### src/rtl/rr_arb8.sv
// rr_arb8 -- 8-way round-robin arbiter with a per-grant hold quantum.
//
// A grant is kept while its requester holds req. If it has been held for
// QUANTUM cycles and another requester is waiting, it is released. Every
// release is followed by one idle cycle before the next grant. On release
// the priority pointer moves to the slot just after the released requester.
//
// Ports
//   clk         rising-edge clock
//   rst         synchronous active-high reset
//   req[7:0]    level request per requester, held until served
//   grant[7:0]  registered one-hot grant, zero when idle
//   grant_idx   binary index of the granted requester, 0 when idle
//   grant_valid high exactly when grant is non-zero
module rr_arb8 #(
  parameter int QUANTUM = 8
) (
  input  logic       clk,
  input  logic       rst,
  input  logic [7:0] req,
  output logic [7:0] grant,
  output logic [2:0] grant_idx,
  output logic       grant_valid
);

  typedef enum logic {IDLE, GRANT} state_t;

  localparam logic [7:0] CNT_MAX = 8'(QUANTUM - 1);

  state_t     state;
  logic [2:0] ptr;
  logic [7:0] cnt;

  logic [2:0] pick_idx;
  logic       pick_any;
  logic [2:0] cand;
  logic       release_now;

  // First requester in the order ptr, ptr+1, ... (3-bit wrap).
  always_comb begin
    pick_idx = 3'd0;
    pick_any = 1'b0;
    cand     = 3'd0;
    for (int i = 0; i < 8; i++) begin
      cand = ptr + 3'(i);
      if (!pick_any && req[cand]) begin
        pick_any = 1'b1;
        pick_idx = cand;
      end
    end
  end

  // Release when the owner drops its request, or when the quantum is used
  // up and someone else is waiting. The counter saturates, so a lone owner
  // keeps the grant until a competitor appears.
  always_comb begin
    release_now = !req[grant_idx] ||
                  ((cnt == CNT_MAX) && ((req & ~grant) != 8'd0));
  end

  always_ff @(posedge clk) begin
    if (rst) begin
      state       <= IDLE;
      ptr         <= 3'd0;
      cnt         <= 8'd0;
      grant       <= 8'd0;
      grant_idx   <= 3'd0;
      grant_valid <= 1'b0;
    end else begin
      case (state)
        IDLE: begin
          if (pick_any) begin
            state       <= GRANT;
            grant       <= 8'd1 << pick_idx;
            grant_idx   <= pick_idx;
            grant_valid <= 1'b1;
            cnt         <= 8'd0;
          end
        end
        GRANT: begin
          if (release_now) begin
            // Always return to IDLE first: this is the one-cycle grant gap,
            // and the next arbitration sees the advanced pointer.
            state       <= IDLE;
            grant       <= 8'd0;
            grant_idx   <= 3'd0;
            grant_valid <= 1'b0;
            ptr         <= grant_idx + 3'd1;
            cnt         <= 8'd0;
          end else if (cnt != CNT_MAX) begin
            cnt <= cnt + 8'd1;
          end
        end
        default: state <= IDLE;
      endcase
    end
  end

endmodule

### config.mk
export PLATFORM = asap7
export DESIGN_NAME = rr_arb8
export DESIGN_NICKNAME = d
export VERILOG_FILES = /design/src/rtl/rr_arb8.sv
export SDC_FILE = /design/constraint.sdc
export NUM_CORES = 1
export LEC_CHECK = 0
export ABC_AREA = 1
export BUFFER_PORTS_ARGS = -buffer_cell BUFx2_ASAP7_75t_R
export CORE_ASPECT_RATIO = 0.75
export CORE_MARGIN = 1.5
export CORE_UTILIZATION = 53
export CORNER = TC
export DETAILED_ROUTE_END_ITERATION = 8
export PLACE_DENSITY = 0.82
export SYNTH_ARGS = -nofsm -noshare
export SYNTH_HDL_FRONTEND = slang
export SYNTH_SLANG_ARGS = --single-unit
export TNS_END_PERCENT = 50
### constraint.sdc
# times in ps, capacitances in fF
create_clock -name clk -period 490 [get_ports clk]
set_input_delay 73.5 -clock clk [delete_from_list [all_inputs] [get_ports clk]]
set_output_delay 73.5 -clock clk [all_outputs]
set_load 0.5 [all_outputs]
==> results of run 1 <==
-- layout make-up --
| class | count | area, um2 | share of cell area [%] |
|---|---|---|---|
| Tap cell | 54 | 1.57 | 3.69 |
| Clock buffer | 4 | 0.335 | 0.786 |
| Multi-Input combinational cell | 266 | 29.9 | 70.2 |
| Sequential cell | 24 | 7.00 | 16.4 |
| Timing Repair Buffer | 26 | 1.97 | 4.61 |
| Inverter | 39 | 1.85 | 4.34 |
-- flip-flops by register name, summed over array words and instances, names as in the netlist --
name,count
cnt,8
grant,8
grant_idx,3
ptr,3
grant_valid,1
state,1
-- metal layers --
metal | GRT usage [%] | routed length (um) | vias to the layer above | part of all wire, %
M1 | - | - | 1154 | -
M4 | 1.67 | 85 | 20 | 11
M2 | 18.5 | 320 | 1589 | 40
M5 | 1.08 | 19 | 0 | 2.4
M7 | 0 | 0 | - | 0
M3 | 14.0 | 377 | 192 | 47
M6 | 0 | 0 | 0 | 0
-- power breakdown --
part	switching, mW	internal, mW	total (mW)
sequential	0.0141	0.0793	0.0934
combinational	0.293	0.138	0.431
clock	0.0174	0.0101	0.0275
-- through the flow --
stage / std cells / instance area, um2
3_5_place_dp: 409 / 42.3
6_report: 413 / 42.7
2_1_floorplan: 341 / 40.5
3_3_place_gp: 409 / 42.3
5_1_grt: 413 / 42.7
4_1_cts: 413 / 42.7
-- worst paths after layout --
kind / end / slack (ps)
worst min-delay path: grant_valid / 55
worst max register to register: grant_idx[2] / 16
worst min register to register: grant_valid / 55
worst max-delay path: grant_idx[2] / 16
-- logic make-up (layout without fill, tap and decap cells) --
kind of cell | after synthesis | count (layout)
AOI/OAI and AO/OA | 84 | 84
xor gates and xnor gates | 8 | 8
buffers and inverters | 51 | 69
DFF | 24 | 24
and+or+nand+nor | 174 | 174
-- cell usage in the layout, fill, tap and decap left out, types with 8 or more instances in the layout --
cell / instances
INVx1: 35
OAI21x1: 24
AND3x1: 8
NOR2x2: 10
DFFHQNx1: 24
AO21x1: 10
AND2x2: 16
AOI21x1: 34
BUFx2: 24
NAND3x1: 20
NAND2x1: 41
OR3x1: 10
NOR2x1: 44
-- worst register-to-register path, stage by stage, from the launching register on --
cell and delay, ps:
DFFHQNx1 94, XNOR2x1 80, OAI21x1 37, AOI21x1 25, NOR2x2 25, NOR3x2 32, NAND3x2 23, NOR2x2 25
NAND2x1 14, OAI21x1 29, AND2x4 38, AO21x1 26, AND2x4 19
==> flow_summary.toml, run 1 <==
[worst_setup_path]
cp_top_family = "simple AND/OR/NAND/NOR gates"
crit_path_start_kind = "flop"
cp.depth = 12
critPathMaxStageDelay_ps = 94
timing.rr.start = "ptr[1]"
crit_path_max_fanout = 11
slowest_stage = "DFFHQNx1"
end_kind = "flop"
worst-endpoint-arrival_ps = 514
critPathKind = "reg -> reg"
crit_buf_inv = 0
crit_start = "ptr[1]"
ff2ff_path_depth = 12
path_cells = "XNOR2x1 > OAI21x1 > AOI21x1 > NOR2x2 > NOR3x2 > NAND3x2 > NOR2x2 > NAND2x1 > OAI21x1 > AND2x4 > AO21x1 > AND2x4"
crit_required_ps = 530

[die]
die_area_um2 = 138
die_w_um = 13.1
fp.dieH_um = 10.6
placementRows = 27
fp.coreArea_um2 = 73.2
ios = 22
start_util_pct = 55.3

[sta]
finalCriticalPeriod_ps = 474
finalSetupTns_ps = 0
setup_ws_ps = 16.2
fmax_ghz = 2.11
slew_headroom_pct = 58.5
setup_viol = 0
drv_slew = 0
worst_slew_pin_slew_ps = 133
hold_viol_final = 0
skew_ps = 4.91
finalCritPeriodShare_pct = 96.7
timing.hold.ws_ps = 54.7
rsz0062_at_grt = "no"

[synthesis]
synth_fp_nets = 351
ys_async_sr_fraction_pct = 0
yosysSeqAreaShare_pct = 17.3
synth.most_common_cell = "NOR2x1"
synth_flop_cell = "DFFHQNx1"
ys_ff_latch = 24
synth_comb_area_leader = "simple AND/OR/NAND/NOR gates"
netlist_top_cells_count = "NOR2x1 (44), NAND2x1 (41), INVx1 (35)"
synth-simple-area-share_pct = 47.1
synth_compound_area_share_pct = 23.6
synthAdderAreaFrac_pct = 0
synth_area_um2 = 40.5
synth_largest_area_cell = "DFFHQNx1"
synth_top_area_share_pct = 17.3
synth_area_leaders = "DFFHQNx1 (17%), AOI21x1 (9.8%), NOR2x1 (9.5%)"
yosysWarnings = 1
yosys.cell_types.count = 38
postSynthCellCount = 341
syn_area_per_cell_um2 = 0.119
synth_xor_area_share_pct = 3.20

[final_layout]
antenna_cells = 0
nNetsFinal = 370
fillCellCount = 419
area_growth_pct = 5.40
fin_util_pct = 58.3
drive_gt1_share_pct = 25.6

[job]
drv_cap = 0

[run_status]
outcome = "finished, final reports clean"

[cts]
clk-insertion-delay-late_ps = 50
root_buffer = "BUFx2"
cts.path.max_buffers = 2
post-cts-setup-buffer-count = 0
cts.sinks = 24
htreeDepth = 1
cts_tree = "built"
cts.clk_slew.worst_paths_ps = 39
cts_resized = 0
cts_buffers = 3
cts_hold_buf = 0

[detailed_routing]
drt_iter0_drc = 57
avgViaCountPerCell = 7.15
drt-total-wl_um = 802
wl_per_cell_um = 1.94
drt-pass1-iter-count = 2
drcViolationCount = 0
vias = 2955
ant_nets = 0

[power]
powerDensity_nw_per_um2 = 12900
power_uw = 552
vdd_drop_max_v = 0.00390
p_leak_nw = 35.0

[global_route]
grt_overflow = 0
grt_usage_pct = 7.29
grt_pass1_wl_mm = 1.31
grt_max_degree = 21
grt_pass1_vias = 2737

[placement]
dp_hpwl_um = 643
place_ws_ps = 27.6
place.gp.congestion = 0.592
port_buffers = 21

[worst_hold_path]
min_path_type = "reg -> reg"
hold-path-cell-count = 1
min-delay-start = "grant_valid"
Power figures use the tool's default switching activity.
==> inputs of run 2 (changes only) <==
--- a/config.mk
+++ b/config.mk
@@ -5,14 +5,13 @@
 export SDC_FILE = /design/constraint.sdc
 export NUM_CORES = 1
 export LEC_CHECK = 0
-export ABC_AREA = 1
 export BUFFER_PORTS_ARGS = -buffer_cell BUFx2_ASAP7_75t_R
 export CORE_ASPECT_RATIO = 0.75
 export CORE_MARGIN = 1.5
 export CORE_UTILIZATION = 53
 export CORNER = TC
 export DETAILED_ROUTE_END_ITERATION = 8
-export PLACE_DENSITY = 0.82
+export PLACE_DENSITY = 0.83
 export SYNTH_ARGS = -nofsm -noshare
 export SYNTH_HDL_FRONTEND = slang
 export SYNTH_SLANG_ARGS = --single-unit
==> run 2 against run 1 <==
Net effect:
- global-route usage increased by 0.63 points
- clock-buffer cell count decreased by 1
- combinational power grew 1%
- clock skew shrank 1.0 ps
- non-clock buffer count unchanged
- die area fell by 8.9%
- clock power fell by 13%
- critical endpoint is now grant[2]
- largest power group unchanged
==> flow_summary.toml, run 2 <==
[run_status]
outcome = "finished, final reports clean"

[final_layout]
antenna_cells = 0
fillCellCount = 321
reg.largest.list = "cnt (8), grant (8)"
layout_common_cells = "INVx1 (35), OA211x2 (29), BUFx2 (24), DFFHQNx1 (24), AND2x2 (21)"
layout_commonest_cell = "INVx1"
drive_gt1_share_pct = 36.4
nNetsFinal = 331
area_growth_pct = 5.31

[synthesis]
synth_flop_cell = "DFFHQNx1"
synth_largest_area_cell = "DFFHQNx1"
ys_async_sr_fraction_pct = 0
synth_top_area_share_pct = 19.6
yosys.cell_types.count = 40
synth.most_common_cell = "INVx1"
postSynthCellCount = 305
synth_area_leaders = "DFFHQNx1 (20%), OA211x2 (9.5%), AND2x2 (5.1%)"
yosysSeqAreaShare_pct = 19.6
ys_ff_latch = 24
syn_area_per_cell_um2 = 0.117
synth_fp_nets = 315
synth_area_um2 = 35.7
yosysWarnings = 1
netlist_top_cells_count = "INVx1 (35), OA211x2 (29), DFFHQNx1 (24)"

[sta]
setup_viol = 0
hold_viol_final = 0
worst_slew_pin_slew_ps = 170
drv_slew = 0
slew_headroom_pct = 46.8
rsz0062_at_grt = "no"
skew_ps = 3.89
setup_ws_ps = 30.6
finalCritPeriodShare_pct = 93.8
finalSetupTns_ps = 0
finalCriticalPeriod_ps = 459
fmax_ghz = 2.18

[worst_setup_path]
critPathMaxStageDelay_ps = 94
critPathKind = "reg -> reg"
worst-endpoint-arrival_ps = 497
slowest_stage = "DFFHQNx1"
path_cells = "INVx2 > OA211x2 > OR3x1 > AND4x1 > AND4x2 > AO21x1 > AND3x1 > AO32x1"
crit_path_start_kind = "flop"
crit_required_ps = 528
end_kind = "flop"
crit_buf_inv = 1
cp_top_family = "simple AND/OR/NAND/NOR gates"
crit_path_max_fanout = 18

[cts]
htreeDepth = 1
cts_buffers = 3
cts_tree = "built"
cts_resized = 0
cts.clk_slew.worst_paths_ps = 41
cts.sinks = 24
root_buffer = "BUFx2"
post-cts-setup-buffer-count = 0
cts_hold_buf = 0
clk-insertion-delay-late_ps = 50
cts.path.max_buffers = 2

[global_route]
grt_pass1_vias = 2717
grt_max_degree = 30
grt_pass1_wl_mm = 1.30
grt_usage_pct = 7.92
grt_overflow = 0

[die]
placementRows = 25
die_area_um2 = 126
fp.coreArea_um2 = 63.8
fp.dieH_um = 10.1
start_util_pct = 55.9
die_w_um = 12.5
ios = 22

[placement]
dp_hpwl_um = 644
place_ws_ps = 42.5
place.gp.congestion = 0.592
port_buffers = 21

[detailed_routing]
ant_nets = 0
avgViaCountPerCell = 8.60
wl_per_cell_um = 2.22
drcViolationCount = 0
vias = 3175
drt-total-wl_um = 820
drt_iter0_drc = 137
drt-pass1-iter-count = 4

[power]
powerDensity_nw_per_um2 = 14800
p_leak_nw = 31.6
vdd_drop_max_v = 0.00330

[worst_hold_path]
min_path_type = "in -> reg"

[job]
drv_cap = 0
[run 2: final timing paths]
check | from | to | slack [ps] | cells after the start
hold / removal | rst | grant[6] | 35 | 2
hold reg to reg | grant[1] | grant[1] | 71 | 2
setup / recovery | ptr[0] | grant[2] | 31 | 8
setup reg to reg | ptr[0] | grant[2] | 31 | 8
[run 2: final cells by class]
| class | count | area (um2) | share of cell area (%) |
|---|---|---|---|
| Multi-Input combinational cell | 230 | 25.3 | 67.3 |
| Sequential cell | 24 | 7.00 | 18.6 |
| Timing Repair Buffer | 26 | 2.03 | 5.39 |
| Inverter | 36 | 1.59 | 4.23 |
| Tap cell | 50 | 1.46 | 3.88 |
| Clock buffer | 3 | 0.219 | 0.582 |
[run 2: kinds of logic (layout without fill, tap and decap cells)]
family / after synthesis / after routing / share of synthesized area [%]
simple gates: 115 / 115 / 31.1
compound gates: 107 / 107 / 36.2
buf+inv: 51 / 65 / 9.52
flops: 24 / 24 / 19.6
xor+xnor: 8 / 8 / 3.60
[run 2: per-stage QoR]
step                      total power, mW  cells  area [um2]  hold WS, ps  util, %
after floorplan                     0.493    305        35.7         66.2        -
after CTS                           0.551    369        37.6         35.4     58.9
final                               0.557    369        37.6         34.7     58.9
after detailed placement            0.529    366        37.4         72.4     58.6
after global placement              0.525    366        37.4         71.2     58.6
after global routing                0.575    369        37.6         33.6     58.9
[run 2: per-layer routing]
| layer | GRT usage (%) | vias up | routed length [um] |
|---|---|---|---|
| M7 | 0 | - | 0 |
| M6 | 0 | 0 | 0 |
| M5 | 1.20 | 0 | 16 |
| M4 | 2.09 | 26 | 140 |
| M3 | 14.2 | 334 | 364 |
| M2 | 21.0 | 1646 | 299 |
| M1 | - | 1169 | - |
[run 2: power by group]
| group | internal, mW | switching, mW | total, mW | leakage, nW |
|---|---|---|---|---|
| clock network | 0.00644 | 0.0175 | 0.0239 | 0.205 |
| logic | 0.198 | 0.239 | 0.437 | 26.0 |
| registers | 0.0821 | 0.0146 | 0.0967 | 5.32 |
| total | 0.286 | 0.271 | 0.557 | 31.6 |
[run 2: worst reg2reg max path: cells and delay by family, from the launching register on]
kind | cells | stage delay (ps)
AOI/OAI and AO/OA | 3 | 134
DFF | 1 | 94
buffers and inverters | 1 | 48
and+or+nand+nor | 4 | 172
==> inputs of run 3 (changes only) <==
--- a/config.mk
+++ b/config.mk
@@ -11,6 +11,7 @@
 export CORE_UTILIZATION = 53
 export CORNER = TC
 export DETAILED_ROUTE_END_ITERATION = 8
+export GPL_TIMING_DRIVEN = 0
 export PLACE_DENSITY = 0.83
 export SYNTH_ARGS = -nofsm -noshare
 export SYNTH_HDL_FRONTEND = slang
==> run 3 against run 2 <==
Net effect:
- sequential share of layout area down 0.66 points
- highest routed layer unchanged
- critical endpoint is now grant[5]
- via count up 1.4%
- clock skew up 1.9 ps
==> flow_summary.toml, run 3 (same netlist as run 2, synthesis figures left out) <==
[run_status]
outcome = "finished, final reports clean"

[sta]
finalCriticalPeriod_ps = 429
hold_viol_final = 0
setup_viol = 0
slew_headroom_pct = 70.3
worst_slew_pin_slew_ps = 95.1
finalCritPeriodShare_pct = 87.6
rsz0062_at_grt = "no"
drv_slew = 0
setup_ws_ps = 60.8
skew_ps = 5.79
fmax_ghz = 2.33
finalSetupTns_ps = 0

[global_route]
grt_usage_pct = 8.04
grt_pass1_vias = 2621
grt_overflow = 0
grt_max_degree = 15
grt_pass1_wl_mm = 1.30

[power]
vdd_drop_max_v = 0.00298
p_leak_nw = 34.0
powerDensity_nw_per_um2 = 15000
power_uw = 582

[worst_setup_path]
cp_top_family = "compound AO/OA/AOI/OAI gates"
crit_required_ps = 536
critPathKind = "reg -> reg"
slowest_stage = "DFFHQNx1"
crit_buf_inv = 4
worst-endpoint-arrival_ps = 475
path_cells = "INVx2 > BUFx2 > OA211x2 > OR3x1 > OA21x2 > AND4x2 > AO21x1 > BUFx6f > BUFx12f > AND4x1 > AO31x2"
critPathMaxStageDelay_ps = 83
crit_path_start_kind = "flop"
end_kind = "flop"
crit_path_max_fanout = 10

[die]
placementRows = 25
fp.coreArea_um2 = 63.8
die_area_um2 = 126
fp.dieH_um = 10.1
die_w_um = 12.5
ios = 22
start_util_pct = 55.9

[detailed_routing]
ant_nets = 0
vias = 3220
drt_iter0_drc = 164
drcViolationCount = 0
drt-total-wl_um = 840
wl_per_cell_um = 2.21
drt-pass1-iter-count = 4
avgViaCountPerCell = 8.47

[placement]
dp_hpwl_um = 668
port_buffers = 21
place.gp.congestion = 0.586
dpl_cell_area_um2 = 38.7
placed_cells = 376
place_ws_ps = 65.5

[cts]
cts_resized = 0
cts_buffers = 3
clk-insertion-delay-late_ps = 53
post-cts-setup-buffer-count = 0
cts_hold_buf = 0
htreeDepth = 1
cts.sinks = 24
cts.path.max_buffers = 2
cts_tree = "built"
cts.clk_slew.worst_paths_ps = 46
root_buffer = "BUFx2"

[final_layout]
area_growth_pct = 9.20
nNetsFinal = 341
reg.largest.list = "cnt (8), grant (8)"
antenna_cells = 0
layout_commonest_cell = "INVx1"
drive_gt1_share_pct = 38.5
post-route-cell-area_um2 = 39.0
final-instance-count-excl-fill = 380
layout_common_cells = "INVx1 (35), BUFx2 (30), OA211x2 (29)"

[worst_hold_path]
min_path_type = "in -> reg"

[job]
drv_cap = 0
## run 3: cell count changes in the layout (fill, tap and decap cells not counted)
cell,previous run,this run
BUFx12f,0,2
BUFx2,24,30
BUFx6f,1,4
INVx3,0,1
BUFx3,4,3
## run 3: routing by layer
metal / wire length, um / GRT usage [%] / vias up
M7: 0 / 0 / -
M6: 0 / 0 / 0
M5: 15 / 1.14 / 0
M4: 140 / 2.09 / 23
M3: 360 / 14.0 / 322
M2: 324 / 21.9 / 1685
M1: - / - / 1190
## run 3: stage by stage
| step | utilization (%) | hold WS (ps) |
|---|---|---|
| floorplan | - | 66.2 |
| global placement | 60.6 | 70.3 |
| detailed placement | 60.6 | 71.4 |
| CTS | 61.1 | 34.5 |
| global route | 61.1 | 32.6 |
| finish | 61.1 | 32.5 |
## run 3: final timing paths
kind	start	end	slack, ps	cells past startpoint
setup / recovery	ptr[0]	grant[5]	61	11
hold / removal	rst	grant[6]	33	2
setup reg to reg	ptr[0]	grant[5]	61	11
hold reg to reg	grant[3]	grant[3]	69	2
## run 3: area by class of cell
type	instances	area (um2)
Fill cell	351	24.8
Clock inverter	1	0.0729
Tap cell	50	1.46
Timing Repair Buffer	21	1.53
Sequential cell	24	7.00
Clock buffer	3	0.219
Buffer	15	1.81
Multi-Input combinational cell	230	25.3
Inverter	36	1.59
## run 3: power by group
group | switching, mW | internal [mW] | leakage (nW) | total (mW)
Sequential | 0.0122 | 0.0820 | 5.32 | 0.0943
Combinational | 0.246 | 0.215 | 28.4 | 0.462
Clock | 0.0194 | 0.00727 | 0.281 | 0.0266
## run 3: worst register-to-register path, stage delays in order, from the launching register on
cell and delay (ps):
DFFHQNx1 83, INVx2 23, BUFx2 36, OA211x2 40, OR3x1 28, OA21x2 37, AND4x2 45, AO21x1 25
BUFx6f 23, BUFx12f 23, AND4x1 35, AO31x2 26
